## config.mk

```make
export PLATFORM = ihp-sg13g2
export DESIGN_NAME = mig_tt_sweeper_flat
export DESIGN_NICKNAME = d
export VERILOG_FILES = /design/src/rtl/mig_tt_sweeper_pkg.sv /design/src/rtl/mig_tt_sweeper_if.sv /design/src/rtl/mig_tt_lat_pipe.sv /design/src/rtl/mig_tt_sweeper.sv /design/src/flat_wrapper.sv
export SDC_FILE = /design/constraint.sdc
export NUM_CORES = 1
export LEC_CHECK = 0
export BUFFER_PORTS_ARGS = -buffer_cell sg13g2_buf_2
export CAP_MARGIN = 5
export CORE_MARGIN = 22
export CORE_UTILIZATION = 60
export CTS_CLUSTER_SIZE = 8
export DETAILED_ROUTE_END_ITERATION = 8
export HOLD_SLACK_MARGIN = 0.02
export PLACE_DENSITY = 0.82
export REMOVE_ABC_BUFFERS = 1
export SYNTH_ARGS = -nofsm -noshare
export SYNTH_HDL_FRONTEND = slang
export SYNTH_SLANG_ARGS = --single-unit
```

## constraint.sdc

```tcl
create_clock -name clk -period 1.38 [get_ports clk]
set_input_delay 0 -clock clk [delete_from_list [all_inputs] [get_ports clk]]
set_output_delay 0 -clock clk [all_outputs]
set_load 0.01 [all_outputs]
```

## src/rtl/mig_tt_sweeper_pkg.sv

```systemverilog
// rtl/mig_tt_sweeper_pkg.sv - shared FSM state type and table-size helpers for the truth-table sweeper
package mig_tt_pkg;

    typedef enum logic [1:0] {
        IDLE   = 2'd0,
        SWEEP  = 2'd1,
        DRAIN  = 2'd2,
        STREAM = 2'd3
    } tt_state_e;

    function automatic int tt_w(input int n);
        return 1 << n;
    endfunction

    function automatic int beats(input int n, input int w);
        return tt_w(n) / w;
    endfunction

endpackage

```

## src/rtl/mig_tt_sweeper_if.sv

```systemverilog
// rtl/mig_tt_sweeper_if.sv - truth-table beat stream (data/valid/ready/last) with master and slave views
interface mig_tt_sweeper_if #(
    parameter int OUT_W = 32
);
    logic [OUT_W-1:0] tt_data;
    logic             tt_valid;
    logic             tt_ready;
    logic             tt_last;

    modport master (output tt_data, output tt_valid, output tt_last, input tt_ready);
    modport slave  (input tt_data, input tt_valid, input tt_last, output tt_ready);
endinterface

```

## src/rtl/mig_tt_lat_pipe.sv

```systemverilog
// rtl/mig_tt_lat_pipe.sv - DEPTH-stage index/valid delay line matching the FUT response latency
module mig_tt_lat_pipe #(
    parameter int DEPTH = 0,
    parameter int W     = 7
) (
    input  logic         clk,
    input  logic         rst,
    input  logic [W-1:0] in_idx,
    input  logic         in_vld,
    output logic [W-1:0] out_idx,
    output logic         out_vld
);
    generate
        if (DEPTH == 0) begin : g_wire
            logic unused_clk_rst;
            assign unused_clk_rst = clk ^ rst;
            assign out_idx = in_idx;
            assign out_vld = in_vld;
        end else begin : g_pipe
            logic [W-1:0]     idx_q [DEPTH];
            logic [DEPTH-1:0] vld_q;

            always_ff @(posedge clk) begin
                if (rst) begin
                    vld_q <= '0;
                    for (int i = 0; i < DEPTH; i++) idx_q[i] <= '0;
                end else begin
                    idx_q[0] <= in_idx;
                    vld_q[0] <= in_vld;
                    for (int i = 1; i < DEPTH; i++) begin
                        idx_q[i] <= idx_q[i-1];
                        vld_q[i] <= vld_q[i-1];
                    end
                end
            end

            assign out_idx = idx_q[DEPTH-1];
            assign out_vld = vld_q[DEPTH-1];
        end
    endgenerate
endmodule

```

## src/rtl/mig_tt_sweeper.sv

```systemverilog
// rtl/mig_tt_sweeper.sv - sweeps all minterms through a FUT and streams its truth table MSB-first
// Optional MIG_TT_POPCOUNT_EN adds tt_ones / tt_balanced outputs.
module mig_tt_sweeper
    import mig_tt_pkg::*;
#(
    parameter int N_IN       = 7,
    parameter int OUT_W      = 32,
    parameter int SAMPLE_LAT = 0
) (
    input  logic              clk,
    input  logic              rst,
    input  logic              start,
    output logic              busy,
    output logic [N_IN-1:0]   fn_in,
    input  logic              fn_out,
    mig_tt_sweeper_if.master  tt,
`ifdef MIG_TT_POPCOUNT_EN
    output logic [N_IN:0]     tt_ones,
    output logic              tt_balanced,
`endif
    output logic              done
);
    localparam int TT_W   = tt_w(N_IN);
    localparam int NBEATS = beats(N_IN, OUT_W);
    localparam int BW     = (NBEATS > 1) ? $clog2(NBEATS) : 1;
    localparam logic [N_IN:0]   LAST_CNT = (N_IN+1)'(TT_W - 1);
    localparam logic [N_IN-1:0] LAST_IDX = N_IN'(TT_W - 1);

    tt_state_e       state;
    logic [N_IN:0]   cnt;
    logic [TT_W-1:0] tbl;
    logic [BW-1:0]   beat;
    logic            valid_q;
    logic            last_q;
    logic [N_IN-1:0] p_idx;
    logic            p_vld;
    logic            last_sample;

    mig_tt_lat_pipe #(.DEPTH(SAMPLE_LAT), .W(N_IN)) u_pipe (
        .clk     (clk),
        .rst     (rst),
        .in_idx  (fn_in),
        .in_vld  (state == SWEEP),
        .out_idx (p_idx),
        .out_vld (p_vld)
    );

    assign last_sample = p_vld && (p_idx == LAST_IDX);

    // The table shifts left after each accepted beat, so the top chunk is always the current beat.
    assign tt.tt_data  = valid_q ? tbl[TT_W-1 -: OUT_W] : '0;
    assign tt.tt_valid = valid_q;
    assign tt.tt_last  = last_q;

`ifdef MIG_TT_POPCOUNT_EN
    assign tt_balanced = (tt_ones == (N_IN+1)'(TT_W / 2));
`endif

    always_ff @(posedge clk) begin
        if (rst) begin
            state   <= IDLE;
            busy    <= 1'b0;
            fn_in   <= '0;
            cnt     <= '0;
            tbl     <= '0;
            beat    <= '0;
            valid_q <= 1'b0;
            last_q  <= 1'b0;
            done    <= 1'b0;
`ifdef MIG_TT_POPCOUNT_EN
            tt_ones <= '0;
`endif
        end else begin
            done <= 1'b0;
            case (state)
                IDLE: begin
                    if (start) begin
                        state <= SWEEP;
                        busy  <= 1'b1;
                        cnt   <= '0;
                        fn_in <= '0;
                        tbl   <= '0;
                        beat  <= '0;
`ifdef MIG_TT_POPCOUNT_EN
                        tt_ones <= '0;
`endif
                    end
                end
                SWEEP, DRAIN: begin
                    if (p_vld) begin
                        tbl[p_idx] <= fn_out;
`ifdef MIG_TT_POPCOUNT_EN
                        tt_ones <= tt_ones + (N_IN+1)'(fn_out);
`endif
                    end
                    if (state == SWEEP) begin
                        if (cnt != LAST_CNT) begin
                            cnt   <= cnt + 1'b1;
                            fn_in <= N_IN'(cnt + 1'b1);
                        end else begin
                            state <= DRAIN;
                        end
                    end
                    // With zero latency this fires in SWEEP and overrides the DRAIN step.
                    if (last_sample) begin
                        state   <= STREAM;
                        valid_q <= 1'b1;
                        last_q  <= (NBEATS == 1);
                    end
                end
                STREAM: begin
                    if (tt.tt_ready) begin
                        if (last_q) begin
                            state   <= IDLE;
                            busy    <= 1'b0;
                            valid_q <= 1'b0;
                            last_q  <= 1'b0;
                            done    <= 1'b1;
                            fn_in   <= '0;
                            cnt     <= '0;
                        end else begin
                            tbl    <= tbl << OUT_W;
                            beat   <= beat + 1'b1;
                            last_q <= (beat == BW'(NBEATS - 2));
                        end
                    end
                end
                default: state <= IDLE;
            endcase
        end
    end
endmodule
```

## src/flat_wrapper.sv

```systemverilog
// flat-port wrapper written by rule: the top's interface ports become plain ports
module mig_tt_sweeper_flat import mig_tt_pkg::*;
#(
    parameter int N_IN       = 7,
    parameter int OUT_W      = 32,
    parameter int SAMPLE_LAT = 0
)
  (clk, rst, start, busy, fn_in, fn_out, done, tt_tt_data, tt_tt_valid, tt_tt_last, tt_tt_ready);
  mig_tt_sweeper_if #(.OUT_W(OUT_W)) tt_i ();
  input  logic clk;
  input  logic rst;
  input  logic start;
  output logic busy;
  output logic [N_IN-1:0] fn_in;
  input  logic fn_out;
  output logic done;
  output wire logic [$bits(tt_i.tt_data)-1:0] tt_tt_data;
  output wire logic [$bits(tt_i.tt_valid)-1:0] tt_tt_valid;
  output wire logic [$bits(tt_i.tt_last)-1:0] tt_tt_last;
  input wire logic [$bits(tt_i.tt_ready)-1:0] tt_tt_ready;
  assign tt_tt_data = tt_i.tt_data;
  assign tt_tt_valid = tt_i.tt_valid;
  assign tt_tt_last = tt_i.tt_last;
  assign tt_i.tt_ready = tt_tt_ready;
  mig_tt_sweeper #(.N_IN(N_IN), .OUT_W(OUT_W), .SAMPLE_LAT(SAMPLE_LAT)) u_core (.clk(clk), .rst(rst), .start(start), .busy(busy), .fn_in(fn_in), .fn_out(fn_out), .tt(tt_i), .done(done));
endmodule
```

---- Yosys cells after proc, flatten, opt, wreduce, memory -nomap -nowiden ----
Cells that the tools add are included.
W data, S select, Z words.
word-level totals
  output and inout bits ................... 43
  word-level logic and storage cells ...... 87
  bits of input ports ..................... 5
  register bits ........................... 151
cells by class
  bitwise logic cells ..................... 2
  reduce and logical (&&, ||, !) cells .... 14
  magnitude comparators ................... 2
  muxes and demuxes ....................... 43
  add/subtract/negate cells ............... 2
  eq/ne operators ......................... 15
operators with widths
  kind                   count
  $mux W128              4
  $pmux W128 S3          1
  $bwmux W128            1
  $mux W8                5
  $mux W7                5
  $mux W32               1
  $pmux W8 S3            1
  $pmux W7 S3            1
  $mux W2                9
  $reduce_and A4 Y1      4
  $reduce_and A5 Y1      2
  $mux W1                9
  $add A8 B1 Y8 const B  1
  $lt A7 B8 Y1 const B   1
  $ne A2 B1 Y1 const B   4
  $ne A8 B7 Y1 const B   1
  $demux W1 S7           1
  $eq A7 B7 Y1 const B   1
  $ge A7 B1 Y1 const B   1
  $eq A2 B2 Y1 const B   3
  $ne A2 B2 Y1 const B   3
  $pmux W1 S2            3
  $pmux W2 S3            1
  $pmux W2 S2            1
  other kinds (11)       14

---- Longest topological paths before layout ----
Gate-level depths: netlist of the first run.
  depth in word-level cells ............... 7
  mapped depth ............................ 9
  mapped depth without buffers ............ 5

---- Hierarchy ----
From an unflattened synthesis of the first run, not the netlist that was laid out.
unflattened totals
  cells, all modules ...................... 1,044
  area total of the unflattened synthesis .. 16,953.6 um2
by module, submodules not included
  module           times used  sequential area each (um2)  area each (um2)  cells each
  mig_tt_sweeper   1           7,054.4                     16,895.5         1,036
  mig_tt_lat_pipe  1           0.0                         58.1             8

---- Worst setup path after synthesis of the first run ----
OpenSTA, ideal clock, no wires.
  path kind ............................... register to register
  start ................................... reg u_core.last_q, in the netlist u_core.tt.tt_last
  end ..................................... reg u_core.tbl[119]
  arrival time ............................ 1.034 ns
  setup slack ............................. 0.218 ns
  data required time ...................... 1.252 ns
  cell stages (with the launch flop) ...... 10
  period minus slack after synthesis ...... 1.162 ns
  buffers on the path ..................... 5
  setup time .............................. 0.128 ns
  cells stage by stage .................... dfrbpq_1 > buf_2 > nand3b_1 > o21ai_1 > buf_4 > nand2b_1 > buf_8 > buf_8 > buf_4 > o21ai_1
on the way
  word-level cells in the longest chain between the ends .. 2
ends and longest elaborated chain
  item                             line                   RTL
  from (decl)                      mig_tt_sweeper.sv:34   logic last_q;
  from (signal assigned)           mig_tt_sweeper.sv:108  last_q <= (NBEATS == 1);
  from (signal assigned)           mig_tt_sweeper.sv:124  last_q <= (beat == BW'(NBEATS - 2));
  $ne A2 B2 Y1 (no line)           n/a
  $reduce_and A4 Y1 (no line)      n/a
  to (signal, indexed assignment)  mig_tt_sweeper.sv:91   tbl[p_idx] <= fn_out;
  to (signal assigned)             mig_tt_sweeper.sv:122  tbl <= tbl << OUT_W;
  to (decl)                        mig_tt_sweeper.sv:31   logic [TT_W-1:0] tbl;
Every way passes these cells.
A chain may end at the register's enable or synchronous reset.

---- Final worst setup path of the first run ----
  start ................................... reg u_core.fn_in[1]
  end ..................................... reg u_core.tbl[73]
on the way
  word-level cells in the longest chain between the ends .. 7
  elaborated cells between the ends (all ways) .. 8
  classes of those cells .................. order compare (2); mux (5); reduce/logical (1)
ends and longest elaborated chain
  item                                                                line                  RTL
  from (decl)                                                         mig_tt_sweeper.sv:14  output logic [N_IN-1:0] fn_in,
  from (signal assigned)                                              mig_tt_sweeper.sv:99  fn_in <= N_IN'(cnt + 1'b1);
  $lt A7 B8 Y1 (implied by the code) or $ge A7 B1 Y1 (tied branches)  mig_tt_sweeper.sv:91
  $logic_and A1 B1 Y1 (implied by the code)                           mig_tt_sweeper.sv:91
  $mux W1 (implied by the code)                                       mig_tt_sweeper.sv:91
  $demux W1 S7 *                                                      mig_tt_sweeper.sv:91
  $bwmux W128 *                                                       mig_tt_sweeper.sv:91
  $mux W128 *                                                         mig_tt_sweeper.sv:90  if (p_vld) begin
  $pmux W128 S3 *                                                     mig_tt_sweeper.sv:75  case (state)
Every way passes the cells marked *; elsewhere a longest branch is shown, timed or not. The select of a mux whose other input is x is not followed.

==> results.toml, run 1 <==
[power_and_ir_drop]
p_per_area_nw_per_um2 = 581
p_leak_nw = 541
p_total_mw = 11.3
peakVddDrop_v = 0.0205

[place]
port_buffers = 47
dp.cells = 1310
placed_cell_area_sq_um = 17600
preCtsSetupSlack_ns = 0.00501
hpwl_um = 26300
gp_congestion = 0.485

[finish]
final_nets = 1373
diodes = 0
final_cell_mix = "o21ai_1 (221), a21oi_1 (164), dfrbpq_1 (144), tiehi (144), buf_1 (126)"
area_delta_synth_final_pct = 21.7
finalNonFillerCells = 1382
design_area_sq_um = 19400
drive_gt1_share_pct = 14.7
final_common_cell = "o21ai_1"

[worst_setup_path]
crit_required_ns = 1.64
rr_worst_depth = 6
crit_buf_inv = 1
cp-end-kind = "flip-flop"
crit_type = "reg2reg"
arrival_ns = 1.63
reg2reg_slack_ns = 0.002
critPathTopFamily = "simple AND/OR/NAND/NOR gates"
cp_max_fo = 8
r2r_start = "u_core.fn_in[1]"
crit_top_cell = "o21ai_1"
cp_slowest_cell = "nor2_1"
critPathLaunchType = "flip-flop"
crit_chain = "nand2b_2 > nor2_1 > buf_2 > a21oi_1 > o21ai_1 > o21ai_1"
slowest_delay_ns = 0.33
cp.depth = 6
cp-startpoint = "u_core.fn_in[1]"

[cts]
clock_sinks = 144
clk_latency_ns = 0.38
h-tree-depth = 5
clk_pin_slew_worst_paths_ns = 0.03
cts_made_buffers = 49
clk_path_buf_depth = 3
cts_root_buf = "buf_8"
cts_tree = "done"

[logic_synthesis]
synth_top_area_share_pct = 44.3
synth.avg_cell_area_sq_um = 15.1
yosys.cell_types.count = 36
ys.flop_type = "dfrbpq_1"
yosysTopAreaCell = "dfrbpq_1"
yosysWarningCount = 1
synth-seq-area-share_pct = 44.3
ys_top_cells_by_area = "dfrbpq_1 (44%), o21ai_1 (13%), a21oi_1 (9.3%)"
netlist_area_sq_um = 15900
ys_seq_elements = 144
synth_cells = 1052

[drt]
wl_per_cell_um = 25.8
ant_nets = 0
first_pass_iters = 5
routed_wl_um = 35700
viasPerCell = 6.45
drt-initial-drc-count = 648
vias = 8914
drcViolationCount = 0

[floorplan]
taps = 0
coreArea_sq_um = 25800
placementRows = 42
pin_count = 48
start_util_pct = 61.6
fp.dieW_um = 207
dieArea_sq_um = 42800
fp.dieH_um = 207

[timing]
maxSlewViolCount = 0
finalSetupTns_ns = 0
setup_slack_ns = 0.00224
maxSlewHeadroom_pct = 84.9
drv_fanout = 1
period_share_pct = 99.8
finClkSkew_ns = 0.0143
post-route-min-period_ns = 1.38
setup_viol = 0
rsz0062_at_grt = "yes"
hold_viol = 0
fmax_mhz = 726
worst_slew_pin_slew_ns = 0.378

[worst_hold_path]
hold_start = "rst"
hold_path_class = "in2reg"
whs_path_depth = 5

[grt]
grt_pass1_wl_um = 55000
metal2_usage_pct = 28.3
grt.total_usage_pct = 10.9
grt_max_degree = 17
grt_util_metal3_pct = 16.6
top_usage_layer = "Metal2"
grt_overflow = 0
grt_pass1_vias = 8375
metal4_usage_pct = 0.146
antenna_found_initial = 0

[outcome]
violations = "max-fanout violations"
status = "finished with violations"

[flow_run]
maxCapViolCount = 0
==> sequential cells by signal (all words and copies together) (netlist names) <==
signal	count
u_core.tbl	128
u_core.fn_in	6
u_core.beat	2
u_core.cnt	2
u_core.state	2
u_core.busy	1
u_core.done	1
u_core.tt.tt_last	1
u_core.tt.tt_valid	1
==> routing by layer <==
| metal | wire length [um] | vias to the layer above |
|---|---|---|
| Metal3 | 15000 | 449 |
| Metal2 | 18200 | 4115 |
| Metal5 | 109 | - |
| Metal1 | - | 4336 |
| Metal4 | 2350 | 14 |
==> power by group <==
| part | switching [mW] | total [mW] | internal (mW) |
|---|---|---|---|
| registers | 0.00865 | 5.68 | 5.67 |
| clock network | 1.53 | 4.99 | 3.47 |
| logic | 0.403 | 0.581 | 0.178 |
| total | 1.94 | 11.3 | 9.32 |
==> path summary, 6_finish.rpt <==
path,endpoint
worst min register to register,u_core.tbl[36]
worst max register to register,u_core.tbl[73]
worst min-delay path,u_core.tbl[76]
worst max-delay path,u_core.tbl[73]
==> synthesized netlist by cell type, drive strengths merged, types with 2 or more instances <==
cell and instances:
nor2 53, and4 2, inv 7, a21oi 165
nand3 8, a22oi 101, nor3 10, o21ai 221
xor2 2, and2 34, nor4 2, nand2b 9
xnor2 4, nand3b 5, nand4 2, or2 3
dfrbpq 144, nand2 41, nor2b 94, a21o 2
buf 136, a221oi 2
==> tightest hold or removal path, stage by stage <==
cell	delay [ns]
buf_2	0.13
buf_1	0.12
nor2b_1	0.04
o21ai_1	0.04
o21ai_1	0.04
==> cells by family after synthesis <==
family | count (synthesis) | share of synthesized area, %
flip-flops | 144 | 44.3
AO/OA/AOI/OAI | 491 | 29.3
XOR/XNOR | 6 | 0.547
AND/OR/NAND/NOR | 266 | 14.9
multiplexers | 1 | 0.114
buffers and inverters | 143 | 10.8
other | 1 | 0.0456
==> stage by stage <==
step | hold WS (ns) | utilization (%)
finish | 0.0494 | 75.0
global route | 0.0607 | 75.0
CTS | 0.0432 | 74.6
detailed placement | 0.238 | 68.3
global placement | 0.233 | 68.2
floorplan | 0.0527 | -
==> area by class of cell <==
| type | instances | area [sq um] |
|---|---|---|
| multi-input combinational | 764 | 7160 |
| sequential | 144 | 7050 |
| fill | 1142 | 6460 |
| timing repair buffer | 258 | 2490 |
| clock buffer | 49 | 1500 |
| tie | 144 | 1050 |
| clock inverter | 16 | 87.1 |
| inverter | 7 | 38.1 |
==> timing repair <==
action	CTS	global route
endpoints found under the hold margin	7	0
endpoints found under the setup margin	4	83
gates resized for setup	1	15
setup buffers	0	4
cloned	0	0
pin swaps	0	3
hold buffers	3	0
Note: power is estimated with default switching activity, not from simulation.
==> run 2, diff against run 1 <==
--- a/config.mk
+++ b/config.mk
@@ -9,6 +9,7 @@
 export CAP_MARGIN = 5
 export CORE_MARGIN = 22
 export CORE_UTILIZATION = 60
+export CTS_BUF_LIST = sg13g2_buf_2
 export CTS_CLUSTER_SIZE = 8
 export DETAILED_ROUTE_END_ITERATION = 8
 export HOLD_SLACK_MARGIN = 0.02
==> constraint.sdc (replaced) <==
create_clock -name clk -period 1.4 [get_ports clk]
set_input_delay 0 -clock clk [delete_from_list [all_inputs] [get_ports clk]]
set_output_delay 0 -clock clk [all_outputs]
set_load 0.01 [all_outputs]
==> run 2 against run 1 <==
Against the previous run: the flow still finishes with violations (max-fanout violations); final cell count rose by 1.3%; first-iteration DRC count rose by 18%; maximum frequency rose by 2.6%; register-to-register slack gained 0.06 ns; count of clock-buffer cells in the layout did not move; non-clock buffer count is 18 higher; flip-flop and latch count is the same; worst hold slack improved by 0.11 ns; critical path depth increased by 3; worst setup slack better by 0.055 ns; combinational power is essentially flat; critical path type unchanged; largest cell class unchanged; largest power group unchanged.
==> results.toml, run 2 (synthesis gave the netlist of run 1 again) <==
[floorplan]
coreArea_sq_um = 25800
fp.dieW_um = 207
taps = 0
dieArea_sq_um = 42800
pin_count = 48
start_util_pct = 61.6
placementRows = 42
fp.dieH_um = 207

[drt]
wl_metal3_um = 14900
ant_nets = 0
first_pass_iters = 5
routed_wl_um = 34700
drcViolationCount = 0
vias = 8901
route.metal4.wl_um = 2650
drt-initial-drc-count = 762
viasPerCell = 6.36
wl_per_cell_um = 24.8
wl_metal2_um = 17000

[grt]
grt_max_degree = 17
grt_pass1_wl_um = 54200
antenna_found_initial = 0
grt_overflow = 0
grt_pass1_vias = 8362
grt.total_usage_pct = 10.8

[power_and_ir_drop]
p_sw_share_pct = 18.9
p_total_mw = 7.95
p_leak_nw = 539
combPwrFrac_pct = 7.3
seq_power_share_pct = 69.8
power.switching_mw = 1.50
peakVddDrop_v = 0.00768
clkPwrFrac_pct = 22.9
p_per_area_nw_per_um2 = 429
intPower_mw = 6.45

[cts]
cts_made_buffers = 49
cts_root_buf = "buf_2"
clock_sinks = 144
clk_latency_ns = 0.47
clk_path_buf_depth = 3
h-tree-depth = 5
cts_tree = "done"
clk_pin_slew_worst_paths_ns = 0.06

[timing]
finalSetupTns_ns = 0
period_share_pct = 95.9
maxSlewViolCount = 0
maxSlewHeadroom_pct = 89.4
hold_viol = 0
setup_viol = 0
post-route-min-period_ns = 1.34
drv_fanout = 1
fmax_mhz = 745
setup_slack_ns = 0.0574
worst_slew_pin_slew_ns = 0.266
finClkSkew_ns = 0.0300

[flow_run]
maxCapViolCount = 0

[finish]
final_util_pct = 71.7
final_common_cell = "o21ai_1"
final_cell_mix = "o21ai_1 (221), a21oi_1 (164), buf_1 (152)"
largest_reg_flops = 128
area_delta_synth_final_pct = 16.3
diodes = 0
reg_top3 = "u_core.tbl: 128 flops, u_core.fn_in: 6 flops"
largest_register = "u_core.tbl"
final_nets = 1391
drive_gt1_share_pct = 14.5

[place]
port_buffers = 47
hpwl_um = 26500
preCtsSetupSlack_ns = -0.0502
gp_congestion = 0.487

[worst_setup_path]
cp-end-kind = "flip-flop"
cp_max_fo = 8
r2r_start = "u_core.state[0]"
reg2reg_slack_ns = 0.06
rr_worst_depth = 9
timing.rr.end = "u_core.tbl[27]"
critPathLaunchType = "flip-flop"
crit_type = "reg2reg"
crit_required_ns = 1.72
arrival_ns = 1.66

[worst_hold_path]
hold_path_class = "in2reg"
hold_end = "u_core.done"
hold_start = "tt_tt_ready"
whs_path_depth = 4

[outcome]
violations = "max-fanout violations"
status = "finished with violations"
run 2: cell types whose count changed in the layout (fill, tap and decap cells not counted):
cell	before	now
inv_2	0	1
buf_2	101	132
buf_1	126	152
nor2_2	17	19
dfrbpq_1	144	139
dlygate4sd3_1	3	4
buf_16	16	0
nor2_1	36	34
buf_4	6	15
nor4_2	0	1
nor4_1	2	1
buf_8	55	22
inv_1	23	22
dfrbpq_2	0	5
run 2: final cells by class:
class / count / area, sq um
fillers: 1301 / 7320
multi-input cells: 764 / 7180
flip-flops and latches: 144 / 7060
repair buffers: 276 / 2660
tie cells: 144 / 1050
clock buffers: 49 / 445
clock inverters: 16 / 87.1
inverters: 7 / 39.9
run 2: worst max-delay path, stage by stage (launching register included):
cell	delay, ns
dfrbpq_2	0.24
nor2_2	0.13
nor2_1	0.08
nor2_1	0.11
buf_8	0.13
buf_8	0.09
buf_2	0.10
buf_2	0.14
o21ai_1	0.09
a21oi_1	0.09
run 2: per-stage QoR:
| stage | instances | hold slack, ns | cell area (sq um) |
|---|---|---|---|
| finish | 1400 | 0.161 | 18500 |
| global route | 1400 | 0.0950 | 18500 |
| CTS | 1391 | 0.142 | 18400 |
| detailed placement | 1321 | 0.234 | 17700 |
| global placement | 1318 | 0.233 | 17700 |
| floorplan | 1059 | 0.0527 | 15300 |
run 2: how the worst max path moves through the flow:
stage	from	endpoint
finish	u_core.state[0]	u_core.tbl[27]
global route	u_core.state[0]	u_core.tbl[105]
CTS	u_core.state[0]	u_core.tbl[39]
detailed placement	u_core.state[0]	u_core.tbl[27]
global placement	u_core.state[1]	u_core.tbl[55]
floorplan	u_core.state[0]	u_core.tbl[100]
run 2: repair_timing:
| action | CTS | global route |
|---|---|---|
| endpoints found under the setup margin | 39 | 110 |
| resized for setup | 6 | 22 |
| cloned | 0 | 0 |
| hold buffers | 4 | 0 |
| pin swaps | 2 | 4 |
| hold endpoints to repair | 33 | 0 |
| setup buffers | 1 | 9 |
run 2: power by group through the flow:
stage / clock network (mW) / logic (mW) / registers (mW)
floorplan: 0 / 0.300 / 5.65
global placement: 0 / 0.523 / 5.64
detailed placement: 0 / 0.540 / 5.64
CTS: 1.81 / 0.552 / 5.55
global route: 2.02 / 0.634 / 5.54
finish: 1.82 / 0.581 / 5.55
run 2: per-layer routing:
metal / part of all wire [%] / up-vias / GRT usage [%]
Metal1: - / 4355 / -
Metal2: 49 / 4045 / 27.8
Metal3: 43 / 485 / 16.5
Metal4: 7.6 / 16 / 0.125
Metal5: 0.39 / - / 0
==> run 3, diff against run 2 <==
--- a/config.mk
+++ b/config.mk
@@ -7,6 +7,7 @@
 export LEC_CHECK = 0
 export BUFFER_PORTS_ARGS = -buffer_cell sg13g2_buf_2
 export CAP_MARGIN = 5
+export CORE_ASPECT_RATIO = 0.6
 export CORE_MARGIN = 22
 export CORE_UTILIZATION = 60
 export CTS_BUF_LIST = sg13g2_buf_2
==> run 3 against run 2 <==
Against the previous run: the run still ends with max-fanout violations unresolved; flip-flop and latch count is the same; critical path depth shrank 2; sequential power is essentially flat; cell area is essentially flat; critical endpoint is now u_core.tbl[65]; clock skew shrank 0.013 ns; largest cell class unchanged; register-to-register slack lost 0.04 ns.
==> results.toml, run 3 (synthesis gave the netlist of run 1 again) <==
[outcome]
status = "finished with violations"
violations = "max-fanout violations"

[cts]
clk_latency_ns = 0.43
clk_path_buf_depth = 3
h-tree-depth = 5
clock_sinks = 144
cts_tree = "done"
cts_root_buf = "buf_2"
cts_made_buffers = 49
clk_pin_slew_worst_paths_ns = 0.06

[floorplan]
fp.dieH_um = 170
dieArea_sq_um = 43300
start_util_pct = 60.7
fp.dieW_um = 254
placementRows = 33
taps = 0
pin_count = 48
coreArea_sq_um = 26200

[drt]
drcViolationCount = 0
first_pass_iters = 5
drt-initial-drc-count = 649
wl_metal3_um = 18400
route.top_layer_used = "Metal5"
wl_per_cell_um = 27.0
routed_wl_um = 38000
route.metal4.wl_um = 2420
ant_nets = 0
vias = 8940
viasPerCell = 6.34
wl_metal2_um = 17000

[finish]
reg_top3 = "u_core.tbl: 128 flops, u_core.fn_in: 6 flops"
register_area_sq_um = 7060
nFillCells = 1282
final_util_pct = 70.6
final_cell_mix = "o21ai_1 (221), a21oi_1 (164), buf_1 (158)"
area_delta_synth_final_pct = 16.2
diodes = 0
multiInputGateArea_sq_um = 7170
drive_gt1_share_pct = 14.4
largest_reg_flops = 128
design_area_sq_um = 18500
finalNonFillerCells = 1409
largest_register = "u_core.tbl"
final_common_cell = "o21ai_1"
final_nets = 1400

[flow_run]
maxCapViolCount = 0

[timing]
drv_fanout = 1
setup_viol = 0
worst_slew_pin_slew_ns = 0.298
finClkSkew_ns = 0.0173
hold_viol = 0
maxSlewViolCount = 0
post-route-min-period_ns = 1.38
finalSetupTns_ns = 0
setup_slack_ns = 0.0182
period_share_pct = 98.7
maxSlewHeadroom_pct = 88.1
fmax_mhz = 724

[worst_setup_path]
reg2reg_slack_ns = 0.02
cp-end-kind = "flip-flop"
cp.depth = 7
critPathLaunchType = "flip-flop"
cp-startpoint = "u_core.state[0]"
critPathTopFamily = "simple AND/OR/NAND/NOR gates"
crit_chain = "xor2_1 > nand3_1 > buf_1 > nor2_1 > buf_4 > a22oi_1 > o21ai_1"
timing.rr.end = "u_core.tbl[65]"
cp_max_fo = 7
crit_buf_inv = 2
arrival_ns = 1.69
rr_worst_depth = 7
slowest_delay_ns = 0.24
crit_required_ns = 1.71
cp_slowest_cell = "dfrbpq_2"
r2r_start = "u_core.state[0]"
worstSetupEndpoint = "u_core.tbl[65]"
crit_type = "reg2reg"

[place]
placed_cell_area_sq_um = 17700
dp.cells = 1325
port_buffers = 47
hpwl_um = 28500
gp_congestion = 0.506
preCtsSetupSlack_ns = -0.00568

[power_and_ir_drop]
seq_power_share_pct = 69.8
peakVddDrop_v = 0.00786
p_per_area_nw_per_um2 = 429
p_leak_nw = 577
power.switching_mw = 1.51
p_sw_share_pct = 19.0
clkPwrFrac_pct = 22.9
combPwrFrac_pct = 7.3
intPower_mw = 6.44

[grt]
grt.total_usage_pct = 11.5
grt_max_degree = 17
antenna_found_initial = 0
grt_overflow = 0
grt_pass1_wl_um = 58000
grt_pass1_vias = 8678

[worst_hold_path]
hold_path_class = "in2reg"
hold_start = "tt_tt_ready"
run 3: cell count changes in the layout (fill, tap and decap cells not counted):
cell | previous run | this run
buf_1 | 152 | 158
dfrbpq_1 | 139 | 141
nor4_1 | 1 | 2
nor4_2 | 1 | 0
buf_2 | 132 | 141
buf_8 | 22 | 19
dfrbpq_2 | 5 | 3
buf_4 | 15 | 12
run 3: repair_timing:
item | CTS | global route
hold endpoints to repair | 25 | 0
hold buffers | 4 | 0
setup buffers | 0 | 15
setup endpoints to repair | 3 | 112
pin swaps | 0 | 8
gates resized for setup | 1 | 20
run 3: how the worst min path moves through the flow:
stage,cells past startpoint,slack (ns),to
after global routing,4,0.17,u_core.done
after global placement,1,0.23,done
after CTS,4,0.18,u_core.done
after detailed placement,3,0.24,u_core.done
after floorplan,1,0.05,u_core.tbl[10]
final,4,0.20,u_core.done
run 3: final cells by class:
type / instances / share of cell area, %
tie cells: 144 / 5.65
repair buffers: 285 / 14.4
clock inverters: 16 / 0.470
multi-input cells: 764 / 38.7
inverters: 7 / 0.216
flip-flops and latches: 144 / 38.1
clock buffers: 49 / 2.40
run 3: metrics by stage:
step           hold slack, ns  power [mW]
2_1_floorplan          0.0527        5.94
3_3_place_gp            0.234        6.17
3_5_place_dp            0.237        6.18
4_1_cts                 0.177        7.88
5_1_grt                 0.175        8.15
6_report                0.196        7.95
run 3: power by group through the flow:
stage                     sequential (mW)  combinational, mW  clock (mW)
final                                5.55              0.582        1.82
after detailed placement             5.64              0.538           0
after global routing                 5.53              0.631        1.99
after floorplan                      5.65              0.300           0
after CTS                            5.54              0.549        1.79
after global placement               5.64              0.527           0
run 3: worst reg2reg max path, stage delays in order, from the launching register on:
cell and delay, ns:
dfrbpq_2 0.24, xor2_1 0.20, nand3_1 0.15, buf_1 0.12
nor2_1 0.16, buf_4 0.19, a22oi_1 0.10, o21ai_1 0.10
run 3: routing by layer:
metal	GRT usage (%)	vias to the layer above
Metal1	-	4388
Metal2	26.1	4050
Metal3	19.7	469
Metal4	0.527	33
Metal5	0.175	-
